The PDK used here is ASAP7 with modified .lib files: the timing, capacitance and power values were changed, while the .lef, .gds and wire RC files are unchanged. All results below are for the modified .lib, and differ from what the original PDK gives.

### config.mk
export PLATFORM = asap7
export DESIGN_NAME = adder_operand_feeder_flat
export DESIGN_NICKNAME = d
export VERILOG_FILES = /design/src/rtl/adder_feed_pkg.sv /design/src/rtl/adder_feed_if.sv /design/src/rtl/adder_feed_fifo.sv /design/src/rtl/adder_operand_feeder.sv /design/src/flat_wrapper.sv
export SDC_FILE = /design/constraint.sdc
export NUM_CORES = 1
export LEC_CHECK = 0
export ABC_AREA = 1
export BUFFER_PORTS_ARGS = -buffer_cell BUFx2_ASAP7_75t_R
export CORE_MARGIN = 1
export CORE_UTILIZATION = 60
export CORNER = TC
export CTS_CLUSTER_DIAMETER = 15
export CTS_CLUSTER_SIZE = 20
export DETAILED_ROUTE_END_ITERATION = 6
export PLACE_DENSITY = 0.81
export SYNTH_ARGS = -nofsm -noshare
export SYNTH_HDL_FRONTEND = slang
export SYNTH_SLANG_ARGS = --single-unit
export TC_NLDM_LIB_FILES = /design/modified/asap7sc7p5t_AO_RVT_TT_nldm_211120.lib /design/modified/asap7sc7p5t_INVBUF_RVT_TT_nldm_220122.lib /design/modified/asap7sc7p5t_OA_RVT_TT_nldm_211120.lib /design/modified/asap7sc7p5t_SIMPLE_RVT_TT_nldm_211120.lib /design/modified/asap7sc7p5t_SEQ_RVT_TT_nldm_220123.lib
### constraint.sdc
# times in ps, capacitances in fF
create_clock -name clk -period 870 [get_ports clk]
set_clock_uncertainty 20 [all_clocks]
set_input_delay 43.5 -clock clk [delete_from_list [all_inputs] [get_ports clk]]
set_output_delay 43.5 -clock clk [all_outputs]
set_load 5 [all_outputs]
### src/rtl/adder_feed_pkg.sv
// Shared types and constants for the adder operand feeder.
// Optional statistics counter is enabled with ADDER_FEED_STATS_EN.
package adder_feed_pkg;

  localparam int DATA_W_DEF = 4;
  localparam int STAT_W     = 16;

  typedef enum logic [0:0] {
    WAIT_A = 1'b0,
    WAIT_B = 1'b1
  } feed_state_e;

  typedef struct packed {
    logic [DATA_W_DEF-1:0] a;
    logic [DATA_W_DEF-1:0] b;
  } pair_t;

endpackage

### src/rtl/adder_feed_if.sv
// Operand stream in, issued pair out; the feeder connects through the slave modport.
interface adder_feed_if #(
  parameter int DATA_W = 4
);
  logic              in_valid;
  logic [DATA_W-1:0] in_data;
  logic              in_ready;
  logic              issue_en;
  logic [DATA_W-1:0] a;
  logic [DATA_W-1:0] b;
  logic              valid;

  modport master (output in_valid, in_data, issue_en, input in_ready, a, b, valid);
  modport slave  (input in_valid, in_data, issue_en, output in_ready, a, b, valid);
endinterface

### src/rtl/adder_feed_fifo.sv
// Synchronous FIFO of operand pairs; head entry is always visible on rdata_o.
module adder_feed_fifo
  import adder_feed_pkg::*;
#(
  parameter int  DEPTH   = 4,
  parameter type ENTRY_T = pair_t,
  parameter int  LVL_W   = $clog2(DEPTH+1)
) (
  input  logic             clk,
  input  logic             reset,
  input  logic             flush_i,
  input  logic             push_i,
  input  ENTRY_T           wdata_i,
  input  logic             pop_i,
  output ENTRY_T           rdata_o,
  output logic [LVL_W-1:0] level_o
);
  localparam int AW = $clog2(DEPTH);

  ENTRY_T           mem_q [DEPTH];
  logic [AW-1:0]    wptr_q, rptr_q;
  logic [LVL_W-1:0] level_q;

  always_ff @(posedge clk) begin
    if (reset || flush_i) begin
      wptr_q  <= '0;
      rptr_q  <= '0;
      level_q <= '0;
    end else begin
      if (push_i) wptr_q <= wptr_q + AW'(1);
      if (pop_i)  rptr_q <= rptr_q + AW'(1);
      case ({push_i, pop_i})
        2'b10:   level_q <= level_q + LVL_W'(1);
        2'b01:   level_q <= level_q - LVL_W'(1);
        default: level_q <= level_q;
      endcase
    end
  end

  // Storage needs no reset: level/pointers gate every read.
  always_ff @(posedge clk) begin
    if (push_i && !reset && !flush_i) mem_q[wptr_q] <= wdata_i;
  end

  assign rdata_o = mem_q[rptr_q];
  assign level_o = level_q;

endmodule

### src/rtl/adder_operand_feeder.sv
// Pairs a serial operand stream into (a, b), buffers pairs and issues them to the adder.
// ADDER_FEED_STATS_EN adds a 16-bit pair_count output of issued pairs.
module adder_operand_feeder
  import adder_feed_pkg::*;
#(
  parameter int DATA_W = DATA_W_DEF,
  parameter int DEPTH  = 4,
  parameter int LVL_W  = $clog2(DEPTH+1)
) (
  input  logic             clk,
  input  logic             reset,
  input  logic             flush,
  adder_feed_if.slave      bus,
`ifdef ADDER_FEED_STATS_EN
  output logic [STAT_W-1:0] pair_count,
`endif
  output logic [LVL_W-1:0] level
);
  typedef struct packed {
    logic [DATA_W-1:0] a;
    logic [DATA_W-1:0] b;
  } feed_pair_t;

  feed_state_e       state_q, state_d;
  logic [DATA_W-1:0] hold_q, hold_d;
  logic [DATA_W-1:0] a_q, a_d, b_q, b_d;
  logic              valid_q, valid_d;
  logic [LVL_W-1:0]  fifo_level;
  feed_pair_t        head, wpair;
  logic              in_ready, accept, push, pop;

  // Registered terms only, so issue_en never reaches in_ready combinationally.
  assign in_ready = (state_q == WAIT_A) || (fifo_level != LVL_W'(DEPTH));
  assign accept   = bus.in_valid && in_ready && !flush;
  assign push     = accept && (state_q == WAIT_B);
  assign pop      = (fifo_level != '0) && bus.issue_en && !flush;
  assign wpair    = '{a: hold_q, b: bus.in_data};

  adder_feed_fifo #(.DEPTH(DEPTH), .ENTRY_T(feed_pair_t), .LVL_W(LVL_W)) u_fifo (
    .clk     (clk),
    .reset   (reset),
    .flush_i (flush),
    .push_i  (push),
    .wdata_i (wpair),
    .pop_i   (pop),
    .rdata_o (head),
    .level_o (fifo_level)
  );

  always_comb begin
    state_d = state_q;
    hold_d  = hold_q;
    a_d     = a_q;
    b_d     = b_q;
    valid_d = pop;
    if (flush) begin
      state_d = WAIT_A;
      hold_d  = '0;
    end else if (accept) begin
      if (state_q == WAIT_A) begin
        hold_d  = bus.in_data;
        state_d = WAIT_B;
      end else begin
        state_d = WAIT_A;
      end
    end
    if (pop) begin
      a_d = head.a;
      b_d = head.b;
    end
  end

  always_ff @(posedge clk) begin
    if (reset) begin
      state_q <= WAIT_A;
      hold_q  <= '0;
      a_q     <= '0;
      b_q     <= '0;
      valid_q <= 1'b0;
    end else begin
      state_q <= state_d;
      hold_q  <= hold_d;
      a_q     <= a_d;
      b_q     <= b_d;
      valid_q <= valid_d;
    end
  end

`ifdef ADDER_FEED_STATS_EN
  logic [STAT_W-1:0] cnt_q;
  always_ff @(posedge clk) begin
    if (reset || flush) cnt_q <= '0;
    else if (pop)       cnt_q <= cnt_q + STAT_W'(1);
  end
  assign pair_count = cnt_q;
`endif

  assign bus.in_ready = in_ready;
  assign bus.a        = a_q;
  assign bus.b        = b_q;
  assign bus.valid    = valid_q;
  assign level        = fifo_level;

endmodule

### src/flat_wrapper.sv
// flat-port wrapper written by rule: the top's interface ports become plain ports
module adder_operand_feeder_flat import adder_feed_pkg::*;
#(
  parameter int DATA_W = DATA_W_DEF,
  parameter int DEPTH  = 4,
  parameter int LVL_W  = $clog2(DEPTH+1)
)
  (clk, reset, flush, level, bus_in_valid, bus_in_data, bus_issue_en, bus_in_ready, bus_a, bus_b, bus_valid);
  adder_feed_if #(.DATA_W(DATA_W)) bus_i ();
  input  logic clk;
  input  logic reset;
  input  logic flush;
  output logic [LVL_W-1:0] level;
  input wire logic [$bits(bus_i.in_valid)-1:0] bus_in_valid;
  input wire logic [$bits(bus_i.in_data)-1:0] bus_in_data;
  input wire logic [$bits(bus_i.issue_en)-1:0] bus_issue_en;
  output wire logic [$bits(bus_i.in_ready)-1:0] bus_in_ready;
  output wire logic [$bits(bus_i.a)-1:0] bus_a;
  output wire logic [$bits(bus_i.b)-1:0] bus_b;
  output wire logic [$bits(bus_i.valid)-1:0] bus_valid;
  assign bus_i.in_valid = bus_in_valid;
  assign bus_i.in_data = bus_in_data;
  assign bus_i.issue_en = bus_issue_en;
  assign bus_in_ready = bus_i.in_ready;
  assign bus_a = bus_i.a;
  assign bus_b = bus_i.b;
  assign bus_valid = bus_i.valid;
  adder_operand_feeder #(.DATA_W(DATA_W), .DEPTH(DEPTH), .LVL_W(LVL_W)) u_core (.clk(clk), .reset(reset), .flush(flush), .bus(bus_i), .level(level));
endmodule
### asap7_excerpts/config.mk
# From asap7/config.mk (excerpt)
# The design's config.mk overrides what is set with ?=.
export DONT_USE_CELLS          = *x1p*_ASAP7* *xp*_ASAP7*
export DONT_USE_CELLS          += SDF* ICG*
export IO_PLACER_H             ?= M4
export IO_PLACER_V             ?= M5
export PLACE_DENSITY ?= 0.60
export MIN_ROUTING_LAYER       ?= M2
export MIN_CLK_ROUTING_LAYER   ?= M4
export MAX_ROUTING_LAYER       ?= M7
### asap7_excerpts/tech.lef
# From asap7/lef/asap7_tech_1x_201209.lef (excerpt)
LAYER M1
  TYPE ROUTING ;
  DIRECTION VERTICAL ;
  PITCH 0.036 ;
  WIDTH 0.018 ;
END M1
LAYER M2
  TYPE ROUTING ;
  DIRECTION HORIZONTAL ;
  WIDTH 0.018 ;
  PITCH 0.045 0.036 ;
END M2
LAYER M3
  TYPE ROUTING ;
  DIRECTION VERTICAL ;
  PITCH 0.036 ;
  WIDTH 0.018 ;
END M3
LAYER M4
  TYPE ROUTING ;
  DIRECTION HORIZONTAL ;
  PITCH 0.048 ;
  WIDTH 0.024 ;
END M4
LAYER M5
  TYPE ROUTING ;
  DIRECTION VERTICAL ;
  PITCH 0.048 ;
  WIDTH 0.024 ;
END M5
LAYER M6
  TYPE ROUTING ;
  DIRECTION HORIZONTAL ;
  PITCH 0.064 ;
  WIDTH 0.032 ;
END M6
LAYER M7
  TYPE ROUTING ;
  DIRECTION VERTICAL ;
  PITCH 0.064 ;
  WIDTH 0.032 ;
  TYPE ROUTING ;
  DIRECTION VERTICAL ;
END M7
# From asap7/lef/asap7sc7p5t_28_R_1x_220121a.lef (excerpt)
SITE asap7sc7p5t
  CLASS CORE ;
  SIZE 0.054 BY 0.270 ;
END asap7sc7p5t
### asap7_excerpts/setRC.tcl
# From asap7/setRC.tcl (excerpt)
# kohm/um and fF/um, for estimates until the routed wires are extracted.
set_layer_rc -layer M2 -resistance 4.62311E-02 -capacitance 1.84542E-01
set_layer_rc -layer M3 -resistance 3.63251E-02 -capacitance 1.53955E-01
set_layer_rc -layer M4 -resistance 2.03083E-02 -capacitance 1.89434E-01
set_layer_rc -layer M5 -resistance 1.93005E-02 -capacitance 1.71593E-01
set_layer_rc -layer M6 -resistance 1.18619E-02 -capacitance 1.76146E-01
set_layer_rc -layer M7 -resistance 1.25311E-02 -capacitance 1.47030E-01
set_wire_rc -signal -resistance 3.23151E-02 -capacitance 1.73323E-01
set_wire_rc -clock -resistance 5.13971E-02 -capacitance 1.44549E-01
### asap7_excerpts/modified/cells.lib
/* modified .lib: these are not the original PDK's values */
/* An excerpt, not the whole library; the values are the modified ones that the flow read. Cells:
   for some kinds of gate, the type with the most instances after synthesis of the first run. Some
   cells of the worst setup path after synthesis of the first run are included. Delay tables are
   given for some arcs of that path, cut to the rows and columns near its slews and loads. The other
   tables are samples, cut to their first index points. All files have the units and conditions of
   the first. Everything else is left out. */
/* /design/modified/asap7sc7p5t_AO_RVT_TT_nldm_211120.lib (modified) */
library (asap7sc7p5t_AO_RVT_TT_nldm_211120) {
  delay_model : table_lookup;
  capacitive_load_unit (1,ff);
  leakage_power_unit : "1pW";
  time_unit : "1ps";
  voltage_unit : "1V";
  input_threshold_pct_fall : 50;
  input_threshold_pct_rise : 50;
  nom_voltage : 0.7;
  output_threshold_pct_fall : 50;
  output_threshold_pct_rise : 50;
  slew_lower_threshold_pct_fall : 10;
  slew_lower_threshold_pct_rise : 10;
  slew_upper_threshold_pct_fall : 90;
  slew_upper_threshold_pct_rise : 90;
  lu_table_template (delay_template_7x7_x1) {
    variable_1 : input_net_transition;
    variable_2 : total_output_net_capacitance;
  }
  power_lut_template (power_template_7x7_x1) {
    variable_1 : input_transition_time;
    variable_2 : total_output_net_capacitance;
  }
  cell (AOI21x1_ASAP7_75t_R) {
    area : 0.11664;
    leakage_power () {
      value : 146.003;
    }
    pin (Y) {
      direction : output;
      function : "(!A1 * !B) + (!A2 * !B)";
      max_capacitance : 23.04;
      timing () {
        related_pin : "A2";
        timing_sense : negative_unate;
        timing_type : combinational;
        cell_rise (delay_template_7x7_x1) {
          index_1 ("10, 20, 40");
          index_2 ("0.36, 0.72, 1.44");
          values ( \
            "10.3071, 11.7409, 14.6336", \
            "12.5938, 14.2575, 17.3414", \
            "15.831, 17.8532, 21.5697" \
          );
        }
      }
      internal_power () {
        related_pin : "B";
        when : "(!A1 * !A2)";
        rise_power (power_template_7x7_x1) {
          index_1 ("5, 10, 20");
          index_2 ("0.36, 0.72, 1.44");
          values ( \
            "0.276486, 0.280788, 0.286038", \
            "0.270224, 0.275575, 0.280416", \
            "0.269939, 0.269872, 0.271552" \
          );
        }
      }
    }
    pin (A1) {
      direction : input;
      capacitance : 0.945642;
    }
    pin (A2) {
      direction : input;
      capacitance : 0.818796;
    }
    pin (B) {
      direction : input;
      capacitance : 0.964215;
    }
  }
}
/* /design/modified/asap7sc7p5t_INVBUF_RVT_TT_nldm_220122.lib (modified) */
library (asap7sc7p5t_INVBUF_RVT_TT_nldm_211120) {
  lu_table_template (delay_template_7x7_x1) {
    variable_1 : input_net_transition;
    variable_2 : total_output_net_capacitance;
  }
  power_lut_template (power_template_7x7_x1) {
    variable_1 : input_transition_time;
    variable_2 : total_output_net_capacitance;
  }
  cell (BUFx2_ASAP7_75t_R) {
    area : 0.0729;
    leakage_power () {
      value : 139.155;
    }
    pin (Y) {
      direction : output;
      function : "A";
      max_capacitance : 92.16;
      timing () {
        related_pin : "A";
        timing_sense : positive_unate;
        timing_type : combinational;
        cell_rise (delay_template_7x7_x1) {
          index_1 ("5, 10, 20");
          index_2 ("1.44, 2.88, 5.76");
          values ( \
            "18.3388, 21.9293, 28.3994", \
            "20.2639, 23.7789, 30.3676", \
            "23.7622, 27.3011, 33.7426" \
          );
        }
      }
    }
    pin (A) {
      direction : input;
      capacitance : 0.486194;
    }
  }
  cell (INVx1_ASAP7_75t_R) {
    area : 0.04374;
    leakage_power () {
      value : 48.6009;
    }
    pin (Y) {
      direction : output;
      function : "!A";
      max_capacitance : 46.08;
      timing () {
        related_pin : "A";
        timing_sense : negative_unate;
        timing_type : combinational;
        cell_rise (delay_template_7x7_x1) {
          index_1 ("5, 10");
          index_2 ("0.72, 1.44");
          values ( \
            "10.8442, 15.4508", \
            "13.658, 18.237" \
          );
        }
      }
      internal_power () {
        related_pin : "A";
        rise_power (power_template_7x7_x1) {
          index_1 ("5, 10, 20");
          index_2 ("0.72, 1.44, 2.88");
          values ( \
            "0.117929, 0.121014, 0.123099", \
            "0.11275, 0.115661, 0.116552", \
            "0.110934, 0.112774, 0.116432" \
          );
        }
      }
    }
    pin (A) {
      direction : input;
      capacitance : 0.508341;
    }
  }
}
/* /design/modified/asap7sc7p5t_OA_RVT_TT_nldm_211120.lib (modified) */
library (asap7sc7p5t_OA_RVT_TT_nldm_211120) {
  lu_table_template (delay_template_7x7_x1) {
    variable_1 : input_net_transition;
    variable_2 : total_output_net_capacitance;
  }
  cell (OAI21x1_ASAP7_75t_R) {
    area : 0.11664;
    leakage_power () {
      value : 121.874;
    }
    pin (Y) {
      direction : output;
      function : "(!A1 * !A2) + (!B)";
      max_capacitance : 46.08;
      timing () {
        related_pin : "A2";
        timing_sense : negative_unate;
        timing_type : combinational;
        cell_rise (delay_template_7x7_x1) {
          index_1 ("10, 20, 40");
          index_2 ("5.76, 11.52");
          values ( \
            "37.641, 64.3871", \
            "40.8602, 67.5655", \
            "47.2738, 74.2001" \
          );
        }
      }
    }
    pin (A1) {
      direction : input;
      capacitance : 0.990036;
    }
    pin (A2) {
      direction : input;
      capacitance : 0.847722;
    }
    pin (B) {
      direction : input;
      capacitance : 1.11311;
    }
  }
}
/* /design/modified/asap7sc7p5t_SIMPLE_RVT_TT_nldm_211120.lib (modified) */
library (asap7sc7p5t_SIMPLE_RVT_TT_nldm_211120) {
  lu_table_template (delay_template_7x7_x1) {
    variable_1 : input_net_transition;
    variable_2 : total_output_net_capacitance;
  }
  cell (AND2x4_ASAP7_75t_R) {
    area : 0.1458;
    leakage_power () {
      value : 203.71;
    }
    pin (Y) {
      direction : output;
      function : "(A * B)";
      max_capacitance : 184.32;
      timing () {
        related_pin : "B";
        timing_sense : positive_unate;
        timing_type : combinational;
        cell_fall (delay_template_7x7_x1) {
          index_1 ("20, 40");
          index_2 ("5.76, 11.52, 23.04");
          values ( \
            "39.1668, 46.6869, 60.9224", \
            "48.5584, 56.3848, 70.6807" \
          );
        }
      }
    }
    pin (A) {
      direction : input;
      capacitance : 0.91031;
    }
    pin (B) {
      direction : input;
      capacitance : 0.877911;
    }
  }
  cell (NAND2x1_ASAP7_75t_R) {
    area : 0.08748;
    leakage_power () {
      value : 56.566;
    }
    pin (Y) {
      direction : output;
      function : "(!A) + (!B)";
      max_capacitance : 46.08;
    }
    pin (A) {
      direction : input;
      capacitance : 0.960478;
    }
    pin (B) {
      direction : input;
      capacitance : 0.960621;
    }
  }
  cell (NAND2x2_ASAP7_75t_R) {
    area : 0.1458;
    pin (Y) {
      direction : output;
      function : "(!A) + (!B)";
      max_capacitance : 92.16;
      timing () {
        related_pin : "B";
        timing_sense : negative_unate;
        timing_type : combinational;
        cell_fall (delay_template_7x7_x1) {
          index_1 ("40, 80");
          index_2 ("2.88, 5.76, 11.52");
          values ( \
            "21.8449, 29.8726, 42.1475", \
            "27.6009, 38.5674, 55.4533" \
          );
        }
      }
    }
    pin (A) {
      direction : input;
      capacitance : 1.86439;
    }
    pin (B) {
      direction : input;
      capacitance : 1.97833;
    }
  }
  cell (NOR2x1_ASAP7_75t_R) {
    area : 0.08748;
    leakage_power () {
      value : 50.8789;
    }
    pin (Y) {
      direction : output;
      function : "(!A * !B)";
      max_capacitance : 46.08;
    }
    pin (A) {
      direction : input;
      capacitance : 0.981333;
    }
    pin (B) {
      direction : input;
      capacitance : 0.996836;
    }
  }
  cell (NOR2x2_ASAP7_75t_R) {
    area : 0.1458;
    pin (Y) {
      direction : output;
      function : "(!A * !B)";
      max_capacitance : 92.16;
      timing () {
        related_pin : "B";
        timing_sense : negative_unate;
        timing_type : combinational;
        cell_fall (delay_template_7x7_x1) {
          index_1 ("40, 80");
          index_2 ("2.88, 5.76, 11.52");
          values ( \
            "17.5699, 23.4451, 32.5807", \
            "23.2684, 31.4026, 43.5097" \
          );
        }
      }
    }
    pin (A) {
      direction : input;
      capacitance : 1.89217;
    }
    pin (B) {
      direction : input;
      capacitance : 2.00981;
    }
  }
  cell (OR3x1_ASAP7_75t_R) {
    area : 0.08748;
    leakage_power () {
      value : 115.58;
    }
    pin (Y) {
      direction : output;
      function : "(A) + (B) + (C)";
      max_capacitance : 46.08;
      timing () {
        related_pin : "A";
        timing_sense : positive_unate;
        timing_type : combinational;
        cell_rise (delay_template_7x7_x1) {
          index_1 ("5, 10");
          index_2 ("0.72, 1.44");
          values ( \
            "18.7596, 23.0746", \
            "21.1224, 25.4292" \
          );
        }
      }
    }
    pin (A) {
      direction : input;
      capacitance : 0.615169;
    }
    pin (B) {
      direction : input;
      capacitance : 0.575184;
    }
    pin (C) {
      direction : input;
      capacitance : 0.575482;
    }
  }
  cell (XOR2x2_ASAP7_75t_R) {
    area : 0.16038;
    leakage_power () {
      value : 165.114;
    }
    pin (Y) {
      direction : output;
      function : "(A * !B) + (!A * B)";
      max_capacitance : 92.16;
      timing () {
        related_pin : "A";
        timing_sense : positive_unate;
        timing_type : combinational;
        when : "!B";
        cell_rise (delay_template_7x7_x1) {
          index_1 ("5, 10, 20");
          index_2 ("1.44, 2.88, 5.76");
          values ( \
            "21.5015, 25.1481, 31.3977", \
            "22.6275, 26.2716, 32.5211", \
            "24.7153, 28.3424, 34.5701" \
          );
        }
      }
    }
    pin (A) {
      direction : input;
      capacitance : 0.865587;
    }
    pin (B) {
      direction : input;
      capacitance : 0.913709;
    }
  }
}
/* /design/modified/asap7sc7p5t_SEQ_RVT_TT_nldm_220123.lib (modified) */
library (asap7sc7p5t_SEQ_RVT_TT_nldm_220123) {
  lu_table_template (delay_template_7x7) {
    variable_1 : input_net_transition;
    variable_2 : total_output_net_capacitance;
  }
  power_lut_template (passive_power_template_7x1) {
    variable_1 : input_transition_time;
  }
  cell (DFFHQNx1_ASAP7_75t_R) {
    area : 0.2916;
    leakage_power () {
      value : 158.519;
    }
    pin (QN) {
      direction : output;
      function : "IQN";
      max_capacitance : 46.08;
      timing () {
        related_pin : "CLK";
        timing_sense : non_unate;
        timing_type : rising_edge;
        cell_rise (delay_template_7x7) {
          index_1 ("5, 10");
          index_2 ("2.88, 5.76");
          values ( \
            "66.8583, 81.7628", \
            "68.7991, 83.7016" \
          );
        }
      }
    }
    pin (CLK) {
      direction : input;
      capacitance : 0.408273;
      internal_power () {
        when : "(!D * !QN)";
        fall_power (passive_power_template_7x1) {
          index_1 ("5, 10, 20");
          values ( \
            "0.482023, 0.47914, 0.474185" \
          );
        }
      }
    }
    pin (D) {
      direction : input;
      capacitance : 0.480587;
    }
    ff (IQN,IQNN) {
      clocked_on : "CLK";
      next_state : "!D";
    }
  }
}
Results with the modified .lib:
# == Use of the excerpt's cells after synthesis of the first run ==
# synth_cells_by_type
cell_type,count,area_um2
AOI21x1,76,8.865
INVx1,61,2.668
DFFHQNx1,53,15.455
NOR2x1,26,2.274
NAND2x1,11,0.962
BUFx2,9,0.656
AND2x4,4,0.583
OAI21x1,4,0.467
XOR2x2,2,0.321
NOR2x2,2,0.292
NAND2x2,1,0.146
OR3x1,1,0.087
types not in the excerpt (10),57,5.803
total,307,38.579

# == Slew, load and delay along the worst setup path after synthesis of the first run ==
# OpenSTA, ideal clock, no wires.
# synth_path_start
path_type,register -> register
launch_clock_arrival_ps,0.0
# synth_arcs
cell_type,arc,edges,input_transition_ps,load_fF,cell_delay_ps,out_arrival_ps
DFFHQNx1,CLK to QN,rise to rise,0.0,4.17,71.6,71.6
NAND2x2,B to Y,rise to fall,53.5,5.43,31.8,103.4
OAI21x1,A2 to Y,fall to rise,38.4,6.22,48.9,152.3
NOR2x2,B to Y,rise to fall,75.0,7.89,34.8,187.0
AND2x4,B to Y,fall to fall,38.8,6.54,49.1,236.1
AOI21x1,A2 to Y,fall to rise,25.3,0.48,14.0,250.1
# synth_capture
t_arrival_ps,250.1
required_time_ps,826.2
slack_ps,576.0

Results with the modified .lib:
==> out/results.tsv, run 1 <==
metric	value	unit
num_vias	2409	
crit_type	flip-flop to flip-flop	
rsz0062_at_grt	no	
ys_types	22	
ios	22	
clk_path_buf_depth	2	
power.switching	33.1	uW
tns	0	ps
synth_area_leaders	DFFHQNx1 40%, AOI21x1 23%, AO21x1 7.7%, INVx1 6.9%, NOR2x1 5.9%	
fmax	2.51	GHz
ys_warn_count	1	
slew_viol_final	0	
final_common_cell	AOI21x1	
timing.rr.start	u_core.u_fifo.level_o[1]	
yosysSeqAreaShare	40.1	%
slowest_delay	88	ps
final_cell_mix	76 x AOI21x1, 61 x INVx1, 53 x DFFHQNx1	
avgSynthCellArea	0.126	um2
postRouteAntennaNets	0	
place.detailed.hpwl	482	um
grt_max_degree	37	
chipHeight	10.0	um
grt_first_pass_wirelength	1030	um
cts.sinks	53	
yosysTopAreaCell	DFFHQNx1	
start_kind	flip-flop	
path_buf_inv	0	
worstPathArrival	424	ps
end_kind	flip-flop	
crit_family	simple AND/OR/NAND/NOR gates	
route.m4.wl	44	um
dr_wl_m3	317	um
viasPerCell	6.29	
slew_headroom	40.9	%
nNetsFinal	333	
combPwrFrac	15.6	%
run_status	finished, final reports clean	
min_period	399	ps
syn_area	38.6	um2
gp_congestion	0.574	
crit_path_start	u_core.u_fifo.level_o[1]	
n_antenna_cell	0	
fin_crit_sh	45.9	%
yosys.area.top_type_share	40.1	%
fp.dieArea	100	um2
cts_tree	built	
die_x	10.0	um
initialDrtViolationCount	23	
drv_cap	0	
ys_ff_latch	53	
routed_wirelength	632	um
dr.pass1.iters	2	
grt_overflow	0	
drc	0	
post_cts_resized	0	
cts_made_buffers	5	
core_area	62.6	um2
crit_chain	NAND2x2 -> OAI21x1 -> NOR2x2 -> AND2x4 -> AOI21x1	
clock_latency	61	ps
port_buffers	21	
post_drt_wl_per_cell	1.65	um
top_layer_used	M5	
pwr-share-seq	57.9	%
powerDensity	2800	nW/um2
clkTransAtPathRegs	47	ps
final_util	66.4	%
hp-class	input port to flip-flop	
switching_share	28.4	%
p_clk_share	26.5	%
vdd_drop_max	0.720	mV
holdWs	1.09	ps
cp_max_fo	36	
syn_inst	307	
p_int	83.4	uW
clockRootBuffer	BUFx2	
cp.required	895	ps
syn_nets	316	
crit_slowest_cell	DFFHQNx1	
area.growth.synth_to_final	7.75	%
fin_total_pwr	116	uW
first_global_vias	2222	
hold_viol_final	0	
grt_usage	8.17	%
start_util	61.7	%
max_slew.worst_pin.slew	189	ps
drive_gt1_share	14.5	%
std_cell_rows	29	
min_from	reset	
m2Wirelength	261	um
p_leak	31.2	nW
h-tree-depth	2	
setup_viol	0	
## power by group through the flow
stage	clock, mW	combinational (mW)	sequential (mW)
floorplan	0	0.0159	0.0695
global placement	0	0.0177	0.0703
detailed placement	0	0.0180	0.0702
CTS	0.0308	0.0182	0.0673
global route	0.0326	0.0192	0.0676
finish	0.0309	0.0182	0.0674
## worst paths after layout
path | slack [ps] | end | cells past startpoint
max reg2reg | 471 | u_core.u_fifo.mem_q[0][5] | 5
min reg2reg | 47 | u_core.bus.a[3] | 2
max | 471 | u_core.u_fifo.mem_q[0][5] | 5
min | 1 | u_core.bus.a[0] | 3
## per-stage QoR
stage | cell area, um2 | worst slack [ps] | cells
after global routing | 41.6 | 463 | 383
after detailed placement | 40.7 | 484 | 373
after floorplan | 38.6 | 576 | 307
after CTS | 41.6 | 479 | 383
after global placement | 40.7 | 488 | 373
final | 41.6 | 471 | 383
## sequential cells by signal, indices dropped and copies added (netlist names)
| name | flops |
|---|---|
| u_core.u_fifo.rptr_q | 2 |
| u_core.state_q | 1 |
| u_core.bus.b | 4 |
| u_core.u_fifo.mem_q | 32 |
| u_core.u_fifo.wptr_q | 2 |
| u_core.bus.valid | 1 |
| u_core.bus.a | 4 |
| u_core.u_fifo.level_o | 3 |
| u_core.hold_q | 4 |
## cells by family (layout without fill, tap and decap cells)
kind of cell	Yosys count	after routing	synth area share (%)
AOI/OAI and AO/OA	123	123	34.9
buffers and inverters	75	93	9.98
and+or+nand+nor	54	54	14.2
DFF	53	53	40.1
xor gates and xnor gates	2	2	0.831
## Yosys cell counts
| cell type | instances |
|---|---|
| NAND2x1 | 11 |
| OA21x2 | 3 |
| OAI21x1 | 4 |
| INVx1 | 61 |
| NAND2x2 | 1 |
| BUFx3 | 1 |
| XOR2x2 | 2 |
| AND3x1 | 4 |
| NOR2x2 | 2 |
| BUFx4f | 3 |
| INVx4 | 1 |
| OA211x2 | 3 |
| AOI22x1 | 1 |
| AO21x1 | 34 |
| AND2x4 | 4 |
| BUFx2 | 9 |
| NOR2x1 | 26 |
| AOI21x1 | 76 |
| OR3x1 | 1 |
| DFFHQNx1 | 53 |
| NOR3x1 | 5 |
| AOI211x1 | 2 |
## cell type report
type                       count  area [um2]
clock buffer                   6       0.569
sequential                    53        15.5
timing repair buffer          23        1.68
clock inverter                 2       0.146
multi-input combinational    179        19.3
inverter                      62        2.76
fill                         346        21.0
tap                           58        1.69
## layer usage
metal / global-route usage, % / vias up
M7: 0 / -
M6: 0 / 0
M5: 1.70 / 0
M4: 2.29 / 16
M3: 16.5 / 85
M2: 19.1 / 1290
M1: - / 1018
## worst reg2reg max path, delay by kind of cell, from the launching register on
| kind | cells | stage delay (ps) |
|---|---|---|
| compound gates | 2 | 73 |
| flops | 1 | 88 |
| simple gates | 3 | 202 |
## repair_timing
| item | CTS | global route |
|---|---|---|
| hold endpoints to repair | 5 | 0 |
| setup buffers | 0 | 0 |
| hold buffers | 2 | 0 |
Note: power is estimated with default switching activity, not from simulation.
==> run 2: changes to the inputs <==
CORE_UTILIZATION = 54   (was 60)
PLACE_DENSITY = 0.77   (was 0.81)
clock period = 333 ps   (was 870 ps; I/O delays follow)
Results with the modified .lib:
==> run 2 against run 1 <==
Combinational power grew to 2.8 times the previous value. Via count grew 4.9%. Critical path type unchanged. Non-clock buffer count grew 25. Clock power grew to 3.2 times the previous value.
==> out/results.tsv, run 2 (synthesis results as in run 1) <==
metric	value	unit	change
rsz0062_at_grt	no		
end_kind	flip-flop		
gp_congestion	0.517		-10%
crit_slowest_cell	DFFHQNx1		
worstPathArrival	336	ps	-87 ps
clockRootBuffer	BUFx2		
cts.sinks	53		unchanged
drv_cap	0		unchanged
cts_made_buffers	5		unchanged
max_slew.worst_pin.slew	129	ps	-59.8 ps
clk_path_buf_depth	2		unchanged
viasPerCell	6.13		-2.5%
grt_max_degree	24		-35%
first_global_vias	2325		+4.6%
cp.required	362	ps	-533 ps
run_status	finished, final reports clean		
crit_chain	INVx4 -> OAI21x1 -> BUFx3 -> AOI22x1 -> AOI21x1 -> BUFx2		
h-tree-depth	2		unchanged
hp-class	input port to flip-flop		
clkTransAtPathRegs	48	ps	about the same
slew_headroom	59.6	%	+19 points
cp_max_fo	9		-75%
fin_crit_sh	92.2	%	+46 points
place.detailed.hpwl	459	um	-4.7%
start_util	54.7	%	-6.9 points
area.growth.synth_to_final	13.9	%	
crit_family	flip-flops		
tns	0	ps	unchanged
powerDensity	7400	nW/um2	+160%
fmax	3.26	GHz	+30%
chipHeight	10.5	um	+4.3%
grt_overflow	0		unchanged
hold_viol_final	0		unchanged
setup_viol	0		unchanged
cts_tree	built		
post_drt_wl_per_cell	1.52	um	-7.8%
slew_viol_final	0		unchanged
initialDrtViolationCount	46		+100%
std_cell_rows	31		+6.9%
slowest_delay	97	ps	+8 ps
fillerInstances	360		+4.0%
grt_usage	7.36	%	-0.81 points
core_area	70.5	um2	+13%
clock_latency	63	ps	about the same
top_register	u_core.u_fifo.mem_q		
fin_total_pwr	325	uW	+180%
die_x	10.5	um	+4.3%
routed_wirelength	627	um	-0.79%
fp.dieArea	109	um2	+8.9%
nNetsFinal	358		+7.5%
n_antenna_cell	0		unchanged
postRouteAntennaNets	0		unchanged
drc	0		unchanged
path_buf_inv	3		+3
final_common_cell	AOI21x1		
final_cell_mix	76 x AOI21x1, 61 x INVx1, 53 x DFFHQNx1		
port_buffers	21		unchanged
start_kind	flip-flop		
largest_reg_flops	32		unchanged
dr.pass1.iters	4		+2
ios	22		unchanged
crit_type	flip-flop to flip-flop		
p_leak	35.0	nW	+12%
min_period	307	ps	-91.8 ps
grt_first_pass_wirelength	1040	um	+0.77%
num_vias	2527		+4.9%
drive_gt1_share	20.6	%	+6.1 points
vdd_drop_max	2.34	mV	+220%
post_cts_resized	0		unchanged
-- run 2: cell types whose count changed in the layout (fill, tap and decap cells not counted) --
cell,change
BUFx3,+11
BUFx2,+14
INVx6,+1
BUFx16f,+1
INVx3,-2
-- run 2: path summary, 6_finish.rpt --
kind | startpoint | endpoint | slack, ps | depth (start not counted)
max | u_core.u_fifo.level_o[2] | u_core.bus.b[3] | 26 | 6
min | reset | u_core.u_fifo.mem_q[0][5] | 4 | 6
max reg2reg | u_core.u_fifo.level_o[2] | u_core.bus.b[3] | 26 | 6
min reg2reg | u_core.hold_q[2] | u_core.u_fifo.mem_q[0][6] | 46 | 1
-- run 2: cell type report --
| class | instances | area (um2) | area share [%] |
|---|---|---|---|
| multi-input cells | 179 | 19.3 | 43.8 |
| repair buffers | 48 | 3.66 | 8.33 |
| inverters | 62 | 2.76 | 6.27 |
| clock inverters | 1 | 0.117 | 0.265 |
| clock buffers | 7 | 0.889 | 2.02 |
| flip-flops and latches | 53 | 15.5 | 35.2 |
| well taps | 62 | 1.81 | 4.11 |
-- run 2: routing by layer --
layer	wire length [um]	track usage, %	share of wire [%]
M7	0	0	0
M6	0	0	0
M5	12	1.49	1.9
M4	47	2.28	7.5
M3	299	14.5	48
M2	268	17.6	43
-- run 2: report_power, final --
group | switching (mW) | internal [mW]
Combinational | 0.0258 | 0.0244
Clock | 0.0576 | 0.0421
Sequential | 0.00541 | 0.170
-- run 2: repair_timing --
item / in CTS / in global routing
endpoints found under the hold margin: 34 / 0
setup buffers: 0 / 0
hold buffers: 16 / 0
-- run 2: tightest hold or removal path, delay by kind of cell --
family	cells	cell delay, ps
AO/OA/AOI/OAI	2	21
AND/OR/NAND/NOR	1	16
buffers and inverters	3	54
-- run 2: through the flow --
stage          setup WS, ps  hold slack [ps]  cells  cell area [um2]  util (%)
2_1_floorplan          39.0             17.3    307             38.6         -
3_3_place_gp           44.0             31.7    388             41.8      59.3
3_5_place_dp           40.1             31.9    388             41.8      59.3
4_1_cts                26.4            0.750    412             44.0      62.3
5_1_grt                16.8             2.94    412             44.0      62.3
6_report               25.9             4.00    412             44.0      62.3
